--- src/rtl/pipeline_hazard_ctrl_pkg.sv ---
// Shared definitions for the pipeline hazard controller: FSM encoding and
// the instruction loaded by the pipeline registers on a flush.
package pipeline_hazard_ctrl_pkg;

  typedef enum logic {
    RUN      = 1'b0,
    MDU_WAIT = 1'b1
  } state_t;

  // addi x0, x0, 0 -- the canonical RV32I NOP
  localparam logic [31:0] NOP_INSTR = 32'h0000_0013;

endpackage

--- src/rtl/pipeline_hazard_ctrl_sat_counter.sv ---
// Saturating up-counter used for the stall/flush performance counters.
module sat_counter #(
  parameter int CNT_W = 16
) (
  input  logic             CLK,
  input  logic             RESET,
  input  logic             INC,
  output logic [CNT_W-1:0] COUNT
);

  always_ff @(posedge CLK or posedge RESET) begin
    if (RESET)
      COUNT <= '0;
    else if (INC && (COUNT != {CNT_W{1'b1}}))
      COUNT <= COUNT + 1'b1;
  end

endmodule

--- src/rtl/pipeline_hazard_ctrl.sv ---
// Stall/flush sequencer for the 5-stage pipeline: memory freezes, EX
// redirects, MUL/DIV waits and load-use bubbles, plus perf counters.
module pipeline_hazard_ctrl
  import pipeline_hazard_ctrl_pkg::*;
#(
  parameter int CNT_W = 16
) (
  input  logic             CLK,
  input  logic             RESET,
  input  logic [4:0]       RS1_ID,
  input  logic [4:0]       RS2_ID,
  input  logic             RS1_USE_ID,
  input  logic             RS2_USE_ID,
  input  logic [4:0]       RD_IDEX,
  input  logic             MEMREAD_IDEX,
  input  logic             BRANCH_TAKEN_EX,
  input  logic             MDU_OP_IDEX,
  input  logic             MDU_DONE,
  input  logic             MEM_BUSYWAIT,
  input  logic             IMEM_BUSYWAIT,
  output logic             PC_HOLD,
  output logic             IFID_HOLD,
  output logic             IFID_FLUSH,
  output logic             IDEX_HOLD,
  output logic             IDEX_FLUSH,
  output logic             EXMEM_BUBBLE,
  output logic             MDU_START,
  output logic [CNT_W-1:0] STALL_CNT,
  output logic [CNT_W-1:0] FLUSH_CNT
);

  state_t state, state_nxt;
  logic   freeze;
  logic   load_use;

  assign freeze   = MEM_BUSYWAIT | IMEM_BUSYWAIT;
  assign load_use = MEMREAD_IDEX && (RD_IDEX != 5'd0) &&
                    ((RS1_USE_ID && (RS1_ID == RD_IDEX)) ||
                     (RS2_USE_ID && (RS2_ID == RD_IDEX)));

  always_ff @(posedge CLK or posedge RESET) begin
    if (RESET)
      state <= RUN;
    else
      state <= state_nxt;
  end

  // A frozen pipe keeps every hazard in place, so the FSM simply waits.
  always_comb begin
    state_nxt = state;
    if (!freeze) begin
      case (state)
        RUN:      if (!BRANCH_TAKEN_EX && MDU_OP_IDEX) state_nxt = MDU_WAIT;
        MDU_WAIT: if (MDU_DONE)                        state_nxt = RUN;
        default:  state_nxt = RUN;
      endcase
    end
  end

  // Outputs are gated by RESET so an in-flight MDU wait releases immediately.
  always_comb begin
    PC_HOLD      = 1'b0;
    IFID_HOLD    = 1'b0;
    IFID_FLUSH   = 1'b0;
    IDEX_HOLD    = 1'b0;
    IDEX_FLUSH   = 1'b0;
    EXMEM_BUBBLE = 1'b0;
    MDU_START    = 1'b0;
    if (!RESET) begin
      if (freeze) begin
        PC_HOLD   = 1'b1;
        IFID_HOLD = 1'b1;
        IDEX_HOLD = 1'b1;
      end else begin
        case (state)
          RUN: begin
            if (BRANCH_TAKEN_EX) begin
              IFID_FLUSH = 1'b1;
              IDEX_FLUSH = 1'b1;
            end else if (MDU_OP_IDEX) begin
              MDU_START    = 1'b1;
              PC_HOLD      = 1'b1;
              IFID_HOLD    = 1'b1;
              IDEX_HOLD    = 1'b1;
              EXMEM_BUBBLE = 1'b1;
            end else if (load_use) begin
              PC_HOLD    = 1'b1;
              IFID_HOLD  = 1'b1;
              IDEX_FLUSH = 1'b1;
            end
          end
          MDU_WAIT: begin
            if (!MDU_DONE) begin
              PC_HOLD      = 1'b1;
              IFID_HOLD    = 1'b1;
              IDEX_HOLD    = 1'b1;
              EXMEM_BUBBLE = 1'b1;
            end
          end
          default: ;
        endcase
      end
    end
  end

  sat_counter #(.CNT_W(CNT_W)) u_stall_cnt (
    .CLK   (CLK),
    .RESET (RESET),
    .INC   (PC_HOLD),
    .COUNT (STALL_CNT)
  );

  sat_counter #(.CNT_W(CNT_W)) u_flush_cnt (
    .CLK   (CLK),
    .RESET (RESET),
    .INC   (IFID_FLUSH),
    .COUNT (FLUSH_CNT)
  );

endmodule

--- config.mk ---
export PLATFORM = asap7
export DESIGN_NAME = pipeline_hazard_ctrl
export DESIGN_NICKNAME = d
export VERILOG_FILES = /design/src/rtl/pipeline_hazard_ctrl_pkg.sv /design/src/rtl/pipeline_hazard_ctrl_sat_counter.sv /design/src/rtl/pipeline_hazard_ctrl.sv
export SDC_FILE = /design/constraint.sdc
export NUM_CORES = 1
export LEC_CHECK = 0
export BUFFER_PORTS_ARGS = -buffer_cell BUFx2_ASAP7_75t_R
export CORE_MARGIN = 1
export CORE_UTILIZATION = 57
export CORNER = BC
export CTS_CLUSTER_SIZE = 25
export DETAILED_ROUTE_END_ITERATION = 6
export GPL_TIMING_DRIVEN = 0
export PLACE_DENSITY = 0.87
export SYNTH_ARGS = -nofsm -noshare
export SYNTH_HDL_FRONTEND = slang
export SYNTH_SLANG_ARGS = --single-unit
--- constraint.sdc ---
# times in ps, capacitances in fF
create_clock -name CLK -period 460 [get_ports CLK]
set_input_delay 92 -clock CLK [delete_from_list [all_inputs] [get_ports CLK]]
set_output_delay 92 -clock CLK [all_outputs]
set_load 3 [all_outputs]
# ---- After elaboration in Yosys (flattened, before gate mapping)
# Index checks and enable logic that the tools add are counted.
dict set report word_totals {
  n_memories 0
  out_inout_bits 39
  ram_bits 0
  rom_bits 0
  regBits 33
  wordCells 49
  inputBits 25
  latchBits 0
}
dict set report op_classes {
  n_mul 0
  bitwise_logic 2
  magnitude_cmp 0
  n_eq_ne 4
  shift 0
  add_sub_neg 2
  div 0
  n_reduce_logical 10
  mux 28
}
# cell count
set ops {}
lappend ops {{16-bit by 1-bit adder with 16-bit output, second input constant} 2}
lappend ops {{16-bit != test, second input constant} 2}
lappend ops {{1-bit 2-to-1 mux} 25}
lappend ops {{5-bit equality test} 2}
lappend ops {{1-bit logical AND} 7}
lappend ops {{1-bit one-hot mux with 2 select lines} 3}
lappend ops {{5-bit nonzero test} 1}
lappend ops {{1-bit logical NOT} 1}
lappend ops {{1-bit logical OR} 1}
lappend ops {{1-bit inverter} 1}
lappend ops {{1-bit bitwise OR} 1}

# ---- Longest topological paths before layout
# Gate-level depths: netlist of the first run.
dict set report logic_depth {
  word_depth 11
  mapped_depth 8
  depth_no_buf 7
}

# ---- Modules after synthesis
# Synthesis of the first run repeated with hierarchy kept, for this count alone.
dict set report hier_totals {
  cells_unflattened 219
  area_unflattened_um2 30.880
}
# mod area_per_inst_um2 cells_each seq_area_each_um2 n_inst
set modules_own_cells {}
lappend modules_own_cells {{sat_counter at u_flush_cnt} 13.297 91 6.065 1}
lappend modules_own_cells {{sat_counter at u_stall_cnt} 13.093 89 6.065 1}
lappend modules_own_cells {pipeline_hazard_ctrl 4.491 39 0.379 1}

# ---- Worst setup path before layout of the first run
# OpenSTA, ideal clock, no wires.
dict set report synth_path {
  kind {input port to output port}
  start {input RD_IDEX[4]}
  end {output PC_HOLD}
  t_required_ps 368.0
  stages 6
  t_arrival_ps 209.6
  setup_slack_ps 158.4
  n_path_buf 1
  path_cell_list {XNOR2x2 AND4x1 AO32x1 AOI21x1 INVx1 BUFx2}
}
dict set report synth_via {
  elab_chain_cells 10
  elab_cells_between_ends 14
  cone_classes {2 x eq/ne; 6 x mux; 6 x reduce/logical}
}
# element line
set synth_rtl {}
lappend synth_rtl {{start, declared} pipeline_hazard_ctrl.sv:14} ;# input logic [4:0] RD_IDEX,
lappend synth_rtl {{5-bit equality test, on equally long branches} {pipeline_hazard_ctrl.sv:38, pipeline_hazard_ctrl.sv:39}}
lappend synth_rtl {{1-bit logical AND, on equally long branches} {pipeline_hazard_ctrl.sv:38, pipeline_hazard_ctrl.sv:39}}
lappend synth_rtl {{1-bit logical OR} pipeline_hazard_ctrl.sv:38} ;# ((RS1_USE_ID && (RS1_ID == RD_IDEX)) ||
lappend synth_rtl {{1-bit logical AND *} pipeline_hazard_ctrl.sv:37} ;# assign load_use = MEMREAD_IDEX && (RD_IDEX != 5'd0) &&
lappend synth_rtl {{1-bit 2-to-1 mux * (3 in a row)} --}
lappend synth_rtl {{1-bit one-hot mux with 2 select lines *} --}
lappend synth_rtl {{1-bit 2-to-1 mux * (2 in a row)} --}
lappend synth_rtl {{end, declared} pipeline_hazard_ctrl.sv:21} ;# output logic PC_HOLD,
# Every way passes the cells marked *; elsewhere a longest branch is shown, timed or not.

# ---- Worst setup path after layout of the first run
dict set report layout_path {
  start {input RD_IDEX[1]}
  end {output PC_HOLD}
}
dict set report layout_via {
  elab_chain_cells 10
  elab_cells_between_ends 14
  cone_classes {2 x eq/ne; 6 x mux; 6 x reduce/logical}
}
# element line
set layout_rtl {}
lappend layout_rtl {{5-bit equality test, on equally long branches} {pipeline_hazard_ctrl.sv:38, pipeline_hazard_ctrl.sv:39}}
lappend layout_rtl {{1-bit logical AND, on equally long branches} {pipeline_hazard_ctrl.sv:38, pipeline_hazard_ctrl.sv:39}}
lappend layout_rtl {{1-bit logical OR} pipeline_hazard_ctrl.sv:38}
lappend layout_rtl {{1-bit logical AND *} pipeline_hazard_ctrl.sv:37}
lappend layout_rtl {{1-bit 2-to-1 mux *} pipeline_hazard_ctrl.sv:86} ;# end else if (load_use) begin
lappend layout_rtl {{1-bit 2-to-1 mux *} pipeline_hazard_ctrl.sv:80} ;# end else if (MDU_OP_IDEX) begin
lappend layout_rtl {{1-bit 2-to-1 mux *} pipeline_hazard_ctrl.sv:77} ;# if (BRANCH_TAKEN_EX) begin
lappend layout_rtl {{1-bit one-hot mux with 2 select lines *} pipeline_hazard_ctrl.sv:75} ;# case (state)
lappend layout_rtl {{1-bit 2-to-1 mux *} pipeline_hazard_ctrl.sv:70} ;# if (freeze) begin
lappend layout_rtl {{1-bit 2-to-1 mux *} pipeline_hazard_ctrl.sv:69} ;# if (!RESET) begin
# Marked as above.

==> impl_metrics.ini, run 1 <==
[routing]
drc = 0
drt-pass1-iter-count = 2
antenna_left = 0
totalWireLength_um = 521
dr_total_vias = 2047
via_per_inst = 5.92
wl_per_cell_um = 1.51
drt-initial-drc-count = 3

[yosys]
synth_cell_types = 29
synth_top_area_share = 0.442
synthTopCellsByCount = INVx1 (39), DFFASRHQNx1 (33), XNOR2x2 (26)
synth_warnings = 1
synth-seq-area-share = 0.442
synthCells = 193
synthArstFlopShare = 1.00
post-synth-top-count-cell = INVx1
synth_top_flop_cell = DFFASRHQNx1
synth_seq_cells = 33
yosysTopAreaCell = DFFASRHQNx1
syn_area_um2 = 28.3
synth_area_per_cell_um2 = 0.146
ys_top_cells_by_area = DFFASRHQNx1 (44%), XNOR2x2 (15%), INVx1 (6.0%)

[cts]
clockBufferDepth = 2
clock_sinks = 33
cts_tree = built
cts_made_buffers = 5
htree_levels = 2
clk_latency_ps = 40
postCtsSetupBuffers = 0
clkSlewWorstSetupHoldPaths_ps = 28
root_buffer = BUFx2
cts_resized = 0
ctsHoldBuffers = 0

[setup_path]
cp.depth = 8
crit_fanout = 4
r2r_start = u_flush_cnt.COUNT[1]
crit_path_top_delay_cell = AO32x1
worstPathArrival_ps = 237
crit_buf_inv = 4
cp-startpoint = RD_IDEX[1]
regToRegSetupSlack_ps = 212
path_delay_family = buffers and inverters
crit_chain = BUFx2 -> XNOR2x2 -> AND4x1 -> AO32x1 -> AOI21x1 -> INVx1 -> BUFx2 -> BUFx2
crit_path_end_kind = output port
path_common_cell = BUFx2
worstSetupPathType = in -> out
r2r-end = u_flush_cnt.COUNT[7]
setup.worst_path.end = PC_HOLD
startpoint_type = input port
max_stage_delay_ps = 26
worstRegToRegCells = 8
worstPathRequired_ps = 368

[global_route]
grt_pass1_wl_um = 838
grt.total_usage = 0.0823
grt_pass1_vias = 2001
grt_remaining_overflow = 0
grt_max_degree = 36

[timing]
rsz0062_at_grt = no
tns_ps = 0
setup_viol = 0
relSlewSlack = 0.660
clock_skew_ps = 4.93
finalHoldViolations = 0
tightest_slew_ps = 109
min_period_ps = 329
holdWs_ps = 40.0
fmax_mhz = 3040
fin_crit_sh = 0.715
finalMaxSlewViolations = 0

[finish]
fillCellCount = 239
antenna_cells = 0
final_cells = 346
final_nets = 320
synthToLayoutAreaGrowth_pct = 29.6
drive_above_1_share = 0.405

[place]
io_buffers = 63
placedCellCount = 338
hpwlAfterDp_um = 423
gp_congestion = 0.534

[flow_run]
maxCapViolations = 0

[die]
die_y_um = 9.04
fp-row-count = 25
io_pins = 64
die_w_um = 9.04
die-area_um2 = 81.8
start_util = 0.601
coreArea_um2 = 47.0

[power]
ir_worst_vdd_mv = 2.76
p_leak_nw = 20.4
p_per_area_mw_per_mm2 = 11700
finalPower_uw = 430

[hold_path]
min_path_cells = 1
hold_path_class = reg -> reg

[status]
outcome = finished clean
## per-layer routing
| metal | GRT usage | part of all wire | vias up | wire [µm] |
|---|---|---|---|---|
| M7 | 0 | 0 | - | 0 |
| M6 | 0 | 0 | 0 | 0 |
| M5 | 0.0311 | 0.050 | 0 | 26 |
| M4 | 0.0396 | 0.12 | 36 | 65 |
| M3 | 0.169 | 0.48 | 133 | 252 |
| M2 | 0.163 | 0.34 | 1087 | 176 |
| M1 | - | - | 791 | - |
## logic make-up after synthesis
kind of cell,Yosys count,synth area share
AOI/OAI and AO/OA,22,0.0954
xor gates and xnor gates,30,0.172
buffers and inverters,45,0.0794
DFF,33,0.442
other,1,0.00155
and+or+nand+nor,62,0.209
## metrics by stage
step	cell area [µm²]	util	setup slack, ps
after floorplan	29.7	-	158
after global placement	35.7	0.760	133
after detailed placement	35.7	0.760	132
after CTS	36.6	0.779	132
after global routing	36.6	0.779	127
final	36.6	0.779	131
## how the worst min path moves through the flow
stage | from | end | slack (ps)
finish | u_flush_cnt.COUNT[15] | u_flush_cnt.COUNT[15] | 40
global route | u_flush_cnt.COUNT[15] | u_flush_cnt.COUNT[15] | 41
CTS | u_flush_cnt.COUNT[15] | u_flush_cnt.COUNT[15] | 40
detailed placement | u_flush_cnt.COUNT[15] | u_flush_cnt.COUNT[15] | 40
global placement | u_flush_cnt.COUNT[15] | u_flush_cnt.COUNT[15] | 40
floorplan | u_flush_cnt.COUNT[15] | u_flush_cnt.COUNT[15] | 38
## cells in the final DEF (no fill, tap or decap), types with 3 or more instances in the layout
cell and count:
TIEHIx1 33, OR5x1 6, AOI21x1 7, OR4x1 4, OA21x2 3, AND2x2 6, NOR2x1 9, OR3x1 10
AND4x1 8, DFFASRHQNx1 33, OAI21x1 5, AND3x1 8, NAND2x1 4, XNOR2x1 4, OR2x2 4, BUFx2 69
INVx1 39, XNOR2x2 26
## where the power goes
group          internal, mW  switching, mW
Combinational        0.0851         0.0951
Clock                0.0453         0.0399
Sequential            0.135         0.0293
Total                 0.265          0.164
## sequential cells by signal (all words and copies together) (netlist names)
register           cells
u_flush_cnt.COUNT     16
u_stall_cnt.COUNT     16
state                  1
## worst register-to-register path, stage by stage (launching register included)
cell         delay (ps)
DFFASRHQNx1          56
OR4x1                39
OR5x1                36
BUFx3                19
OAI21x1              14
BUFx4f               21
OR4x2                19
OR2x2                15
XNOR2x1              15
## layout make-up
| type | instances | area (µm²) | area share |
|---|---|---|---|
| multi-input combinational | 114 | 13.5 | 0.368 |
| tap | 50 | 1.46 | 0.0398 |
| timing repair buffer | 63 | 4.59 | 0.125 |
| inverter | 40 | 1.76 | 0.0481 |
| clock inverter | 1 | 0.0875 | 0.00239 |
| clock buffer | 7 | 0.831 | 0.0227 |
| buffer | 5 | 0.481 | 0.0131 |
| sequential | 33 | 12.5 | 0.341 |
| tie | 33 | 1.44 | 0.0394 |
No activity file was read; power rests on OpenSTA's default activity.
==> inputs of run 2 (changes only) <==
- ABC_AREA: default -> 1
- CORE_UTILIZATION: 57 -> 56
- PLACE_DENSITY: 0.87 -> 0.82
- clock period: 460 -> 330 ps (I/O delays scaled with it)
==> impl_metrics.ini, run 2 <==
[status]
outcome = finished clean

[yosys]
synthCells = 279
ys_top_cells_by_area = DFFASRHQNx1 (31%), OAI21x1 (8.6%), XOR2x2 (7.1%)
synthTopCellsByCount = INVx1 (37), DFFASRHQNx1 (33), OAI21x1 (30)
synth_warnings = 1
synth_area_per_cell_um2 = 0.146
synth_top_area_share = 0.307
post-synth-top-count-cell = INVx1
synth_top_flop_cell = DFFASRHQNx1
synthArstFlopShare = 1.00
synth-seq-area-share = 0.307
yosysTopAreaCell = DFFASRHQNx1
synth_seq_cells = 33
synth_cell_types = 30
syn_area_um2 = 40.7

[global_route]
grtUsagem3 = 0.164
grt_pass1_wl_um = 1170
top_usage_layer = M2
m4_usage = 0.0356
grt_pass1_vias = 2628
grt_max_degree = 40
grt_remaining_overflow = 0
grt.total_usage = 0.0816
use_m2 = 0.174

[timing]
setup_viol = 0
relSlewSlack = 0.716
rsz0062_at_grt = no
tns_ps = 0
clock_skew_ps = 4.03
fmax_mhz = 3140
finalMaxSlewViolations = 0
fin_crit_sh = 0.967
tightest_slew_ps = 91.0
min_period_ps = 319
finalHoldViolations = 0
setup_slack_ps = 11.0

[hold_path]
hold_path_class = in -> async

[setup_path]
path_common_cell = BUFx2
worstSetupPathType = in -> out
max_stage_delay_ps = 34
crit_chain = BUFx2 -> INVx3 -> AND3x1 -> INVx1 -> OAI21x1 -> BUFx4f -> BUFx6f -> BUFx2 -> BUFx2
crit_fanout = 39
crit_path_top_delay_cell = AND3x1
worstPathArrival_ps = 253
startpoint_type = input port
crit_path_end_kind = output port
worstPathRequired_ps = 264

[cts]
clkSlewWorstSetupHoldPaths_ps = 25
postCtsSetupBuffers = 0
clockBufferDepth = 2
htree_levels = 2
root_buffer = BUFx2
ctsHoldBuffers = 0
clk_latency_ps = 38
clock_sinks = 33
cts_made_buffers = 5
cts_tree = built

[finish]
drive_above_1_share = 0.408
final_cell_mix = BUFx2 (70), INVx1 (37), DFFASRHQNx1 (33), TIEHIx1 (33), OAI21x1 (30)
synthToLayoutAreaGrowth_pct = 21.5
final_nets = 406
reg_top3 = u_flush_cnt.COUNT x16, u_stall_cnt.COUNT x16, state x1
layout_commonest_cell = BUFx2
fillCellCount = 372
antenna_cells = 0

[routing]
dr_total_vias = 2647
via_per_inst = 5.96
drc = 0
wl_per_cell_um = 1.55
drt-pass1-iter-count = 3
antenna_left = 0
drt-initial-drc-count = 60
totalWireLength_um = 686

[die]
fp-row-count = 31
io_pins = 64
coreArea_um2 = 71.0
start_util = 0.574
die_y_um = 10.5
die-area_um2 = 111
die_w_um = 10.5

[power]
ir_worst_vdd_mv = 3.60
p_per_area_mw_per_mm2 = 10200
p_leak_nw = 27.7

[place]
dp_slack_ps = -3.23
io_buffers = 63
hpwlAfterDp_um = 555
gp_congestion = 0.545

[flow_run]
maxCapViolations = 0
-- run 2: cell count changes in the layout (fill, tap and decap cells not counted), sizes merged, moves of 19 or more --
cell	delta
NOR2	+20
NAND3	+21
XOR2	+19
XNOR2	-19
OAI21	+25
NAND2	+34
-- run 2: stage by stage --
step	cells	hold slack, ps	area (µm²)	utilization	total power [mW]
after floorplan	311	39.7	42.1	-	0.342
after global placement	436	40.9	48.5	0.684	0.384
after detailed placement	436	41.4	48.5	0.684	0.388
after CTS	444	41.7	49.5	0.697	0.507
after global routing	444	42.1	49.5	0.697	0.520
final	444	39.9	49.5	0.697	0.504
-- run 2: final cells by class --
| type | instances | area, µm² | share of cell area |
|---|---|---|---|
| Buffer | 7 | 1.08 | 0.0218 |
| Clock buffer | 8 | 0.948 | 0.0192 |
| Inverter | 49 | 2.36 | 0.0477 |
| Multi-Input combinational cell | 189 | 24.7 | 0.500 |
| Sequential cell | 33 | 12.5 | 0.253 |
| Tap cell | 62 | 1.81 | 0.0365 |
| Tie cell | 33 | 1.44 | 0.0292 |
| Timing Repair Buffer | 63 | 4.59 | 0.0928 |
-- run 2: what timing repair did --
item | 4_1_cts | 5_1_grt
resized for setup | 1 | 0
endpoints found under the setup margin | 1 | 0
endpoints found under the hold margin | 0 | 0
-- run 2: per-layer routing --
metal / wire length [µm] / part of all wire / vias up
M1: - / - / 1031
M2: 249 / 0.36 / 1459
M3: 343 / 0.50 / 128
M4: 70 / 0.10 / 29
M5: 23 / 0.034 / 0
M6: 0 / 0 / 0
M7: 0 / 0 / -
-- run 2: path summary, 6_finish.rpt --
check	from	depth (start not counted)	endpoint	slack, ps
hold / removal	RESET	2	u_flush_cnt.COUNT[12]	40
setup reg to reg	u_stall_cnt.COUNT[0]	9	u_stall_cnt.COUNT[4]	96
setup / recovery	RESET	9	PC_HOLD	11
hold reg to reg	u_stall_cnt.COUNT[15]	1	u_stall_cnt.COUNT[15]	42
min in group CLK	u_stall_cnt.COUNT[15]	1	u_stall_cnt.COUNT[15]	42
max in group asynchronous	RESET	2	state	264
-- run 2: power breakdown --
| part | internal, mW | switching (mW) | total (mW) |
|---|---|---|---|
| logic | 0.0931 | 0.119 | 0.213 |
| clock network | 0.0679 | 0.0528 | 0.121 |
| registers | 0.138 | 0.0330 | 0.171 |
| total | 0.299 | 0.205 | 0.504 |
-- run 2: worst max-delay path, delay by kind of cell --
| kind | cells | cell delay (ps) |
|---|---|---|
| AND/OR/NAND/NOR | 1 | 34 |
| AO/OA/AOI/OAI | 1 | 11 |
| buffers and inverters | 7 | 127 |
-- run 2: cells by family (layout without fill, tap and decap cells) --
logic type	count (synthesis)	count (layout)	synth area share
AO/OA/AOI/OAI	48	48	0.134
XOR/XNOR	30	30	0.119
buffers and inverters	56	127	0.0841
flip-flops	33	33	0.307
other	1	33	0.00107
AND/OR/NAND/NOR	111	111	0.356
==> inputs of run 3 (changes only) <==
- ABC_AREA: 1 -> default
- CORE_UTILIZATION: 56 -> 53
- SETUP_SLACK_MARGIN: default -> 30.0
==> impl_metrics.ini, run 3 (synthesis gave the netlist of run 1 again) <==
[setup_path]
worstRegToRegCells = 8
startpoint_type = flop
crit_path_end_kind = output port
worstSetupPathType = reg -> out
crit_fanout = 4
worstPathRequired_ps = 264
worstPathArrival_ps = 214

[routing]
via_per_inst = 5.89
totalWireLength_um = 514
dr_total_vias = 2048
antenna_left = 0
drt-pass1-iter-count = 2
drc = 0
wl_per_cell_um = 1.48
drt-initial-drc-count = 24

[finish]
final_nets = 320
layout_commonest_cell = BUFx2
drive_above_1_share = 0.405
fillCellCount = 283
synthToLayoutAreaGrowth_pct = 29.8
reg_top3 = u_flush_cnt.COUNT x16, u_stall_cnt.COUNT x16, state x1
final_cell_mix = BUFx2 (69), INVx1 (39), DFFASRHQNx1 (33), TIEHIx1 (33), XNOR2x2 (26)
antenna_cells = 0

[timing]
fmax_mhz = 3570
tns_ps = 0
setup_viol = 0
holdWs_ps = 39.9
finalMaxSlewViolations = 0
clock_skew_ps = 4.02
fin_crit_sh = 0.849
rsz0062_at_grt = no
tightest_slew_ps = 108
min_period_ps = 280
finalHoldViolations = 0
relSlewSlack = 0.662

[power]
swShare = 0.381
ir_worst_vdd_mv = 3.78
seq_power_share = 0.383
p_int_uw = 370
p_sw_uw = 228
p_per_area_mw_per_mm2 = 16300
clockPowerShare = 0.197
power_frac_comb = 0.420
p_leak_nw = 20.4

[place]
hpwlAfterDp_um = 412
gp_congestion = 0.529
io_buffers = 63

[die]
die_w_um = 9.30
io_pins = 64
die_y_um = 9.30
start_util = 0.557
coreArea_um2 = 50.8
fp-row-count = 26
die-area_um2 = 86.5

[status]
outcome = finished clean

[cts]
clk_latency_ps = 38
cts_made_buffers = 5
htree_levels = 2
cts_tree = built
clkSlewWorstSetupHoldPaths_ps = 26
clockBufferDepth = 2
postCtsSetupBuffers = 0
ctsHoldBuffers = 0
clock_sinks = 33
root_buffer = BUFx2
cts_resized = 0

[global_route]
grt_pass1_vias = 1900
grt_max_degree = 36
grt_remaining_overflow = 0
grt.total_usage = 0.0743
grt_pass1_wl_um = 838

[hold_path]
hold_path_class = reg -> reg
min_path_cells = 1

[flow_run]
maxCapViolations = 0
[run 3: cell count changes in the layout (fill, tap and decap cells not counted), moves of 8 or more]
| cell | previous run | this run |
|---|---|---|
| NAND3x1 | 16 | 0 |
| NOR2x2 | 8 | 0 |
| OAI21x1 | 30 | 5 |
| NOR2x1 | 21 | 9 |
| XOR2x2 | 18 | 0 |
| INVx2 | 9 | 1 |
| OR3x1 | 1 | 10 |
| NAND2x1 | 23 | 4 |
| NAND2x2 | 15 | 0 |
| XNOR2x2 | 11 | 26 |
[run 3: final timing paths]
path | end | start | slack [ps]
setup / recovery | PC_HOLD | state | 50
hold / removal | u_flush_cnt.COUNT[15] | u_flush_cnt.COUNT[15] | 40
setup reg to reg | u_flush_cnt.COUNT[7] | u_flush_cnt.COUNT[1] | 84
hold reg to reg | u_flush_cnt.COUNT[15] | u_flush_cnt.COUNT[15] | 40
max in group asynchronous | u_flush_cnt.COUNT[7] | RESET | 248
min in group asynchronous | state | RESET | 55
[run 3: power groups by stage]
| stage | logic, mW | clock network, mW | registers [mW] |
|---|---|---|---|
| final | 0.251 | 0.118 | 0.229 |
| after global routing | 0.261 | 0.123 | 0.233 |
| after CTS | 0.253 | 0.118 | 0.229 |
| after detailed placement | 0.252 | 0 | 0.234 |
| after global placement | 0.249 | 0 | 0.233 |
| after floorplan | 0.187 | 0 | 0.228 |
[run 3: final cells by class]
| cell class | count | area, µm² | share of cell area |
|---|---|---|---|
| Tie cell | 33 | 1.44 | 0.0393 |
| Sequential cell | 33 | 12.5 | 0.341 |
| Multi-Input combinational cell | 114 | 13.5 | 0.367 |
| Timing Repair Buffer | 63 | 4.59 | 0.125 |
| Inverter | 40 | 1.76 | 0.0481 |
| Tap cell | 52 | 1.52 | 0.0413 |
| Buffer | 5 | 0.481 | 0.0131 |
| Clock inverter | 1 | 0.0875 | 0.00238 |
| Clock buffer | 7 | 0.831 | 0.0226 |
[run 3: layer usage]
metal | GRT usage | routed length [µm] | up-vias
M7 | 0 | 0 | -
M6 | 0 | 0 | 0
M5 | 0.0357 | 25 | 0
M4 | 0.0253 | 47 | 32
M3 | 0.141 | 243 | 125
M2 | 0.164 | 198 | 1101
M1 | - | - | 790
[run 3: critical path: stages (launching register included)]
cell and delay, ps:
DFFASRHQNx1 52, INVx1 17, OA31x2 31, AOI21x1 11
AOI21x1 16, INVx1 15, BUFx2 17, BUFx2 16
[run 3: through the flow]
| stage | total power, mW | cell area, µm² | std cells | utilization | setup WS [ps] |
|---|---|---|---|---|---|
| after global routing | 0.617 | 36.7 | 348 | 0.722 | 41.8 |
| after floorplan | 0.415 | 29.7 | 225 | - | 69.7 |
| after detailed placement | 0.485 | 35.8 | 340 | 0.704 | 35.1 |
| final | 0.598 | 36.7 | 348 | 0.722 | 49.9 |
| after global placement | 0.482 | 35.8 | 340 | 0.704 | 36.8 |
| after CTS | 0.600 | 36.7 | 348 | 0.722 | 49.8 |
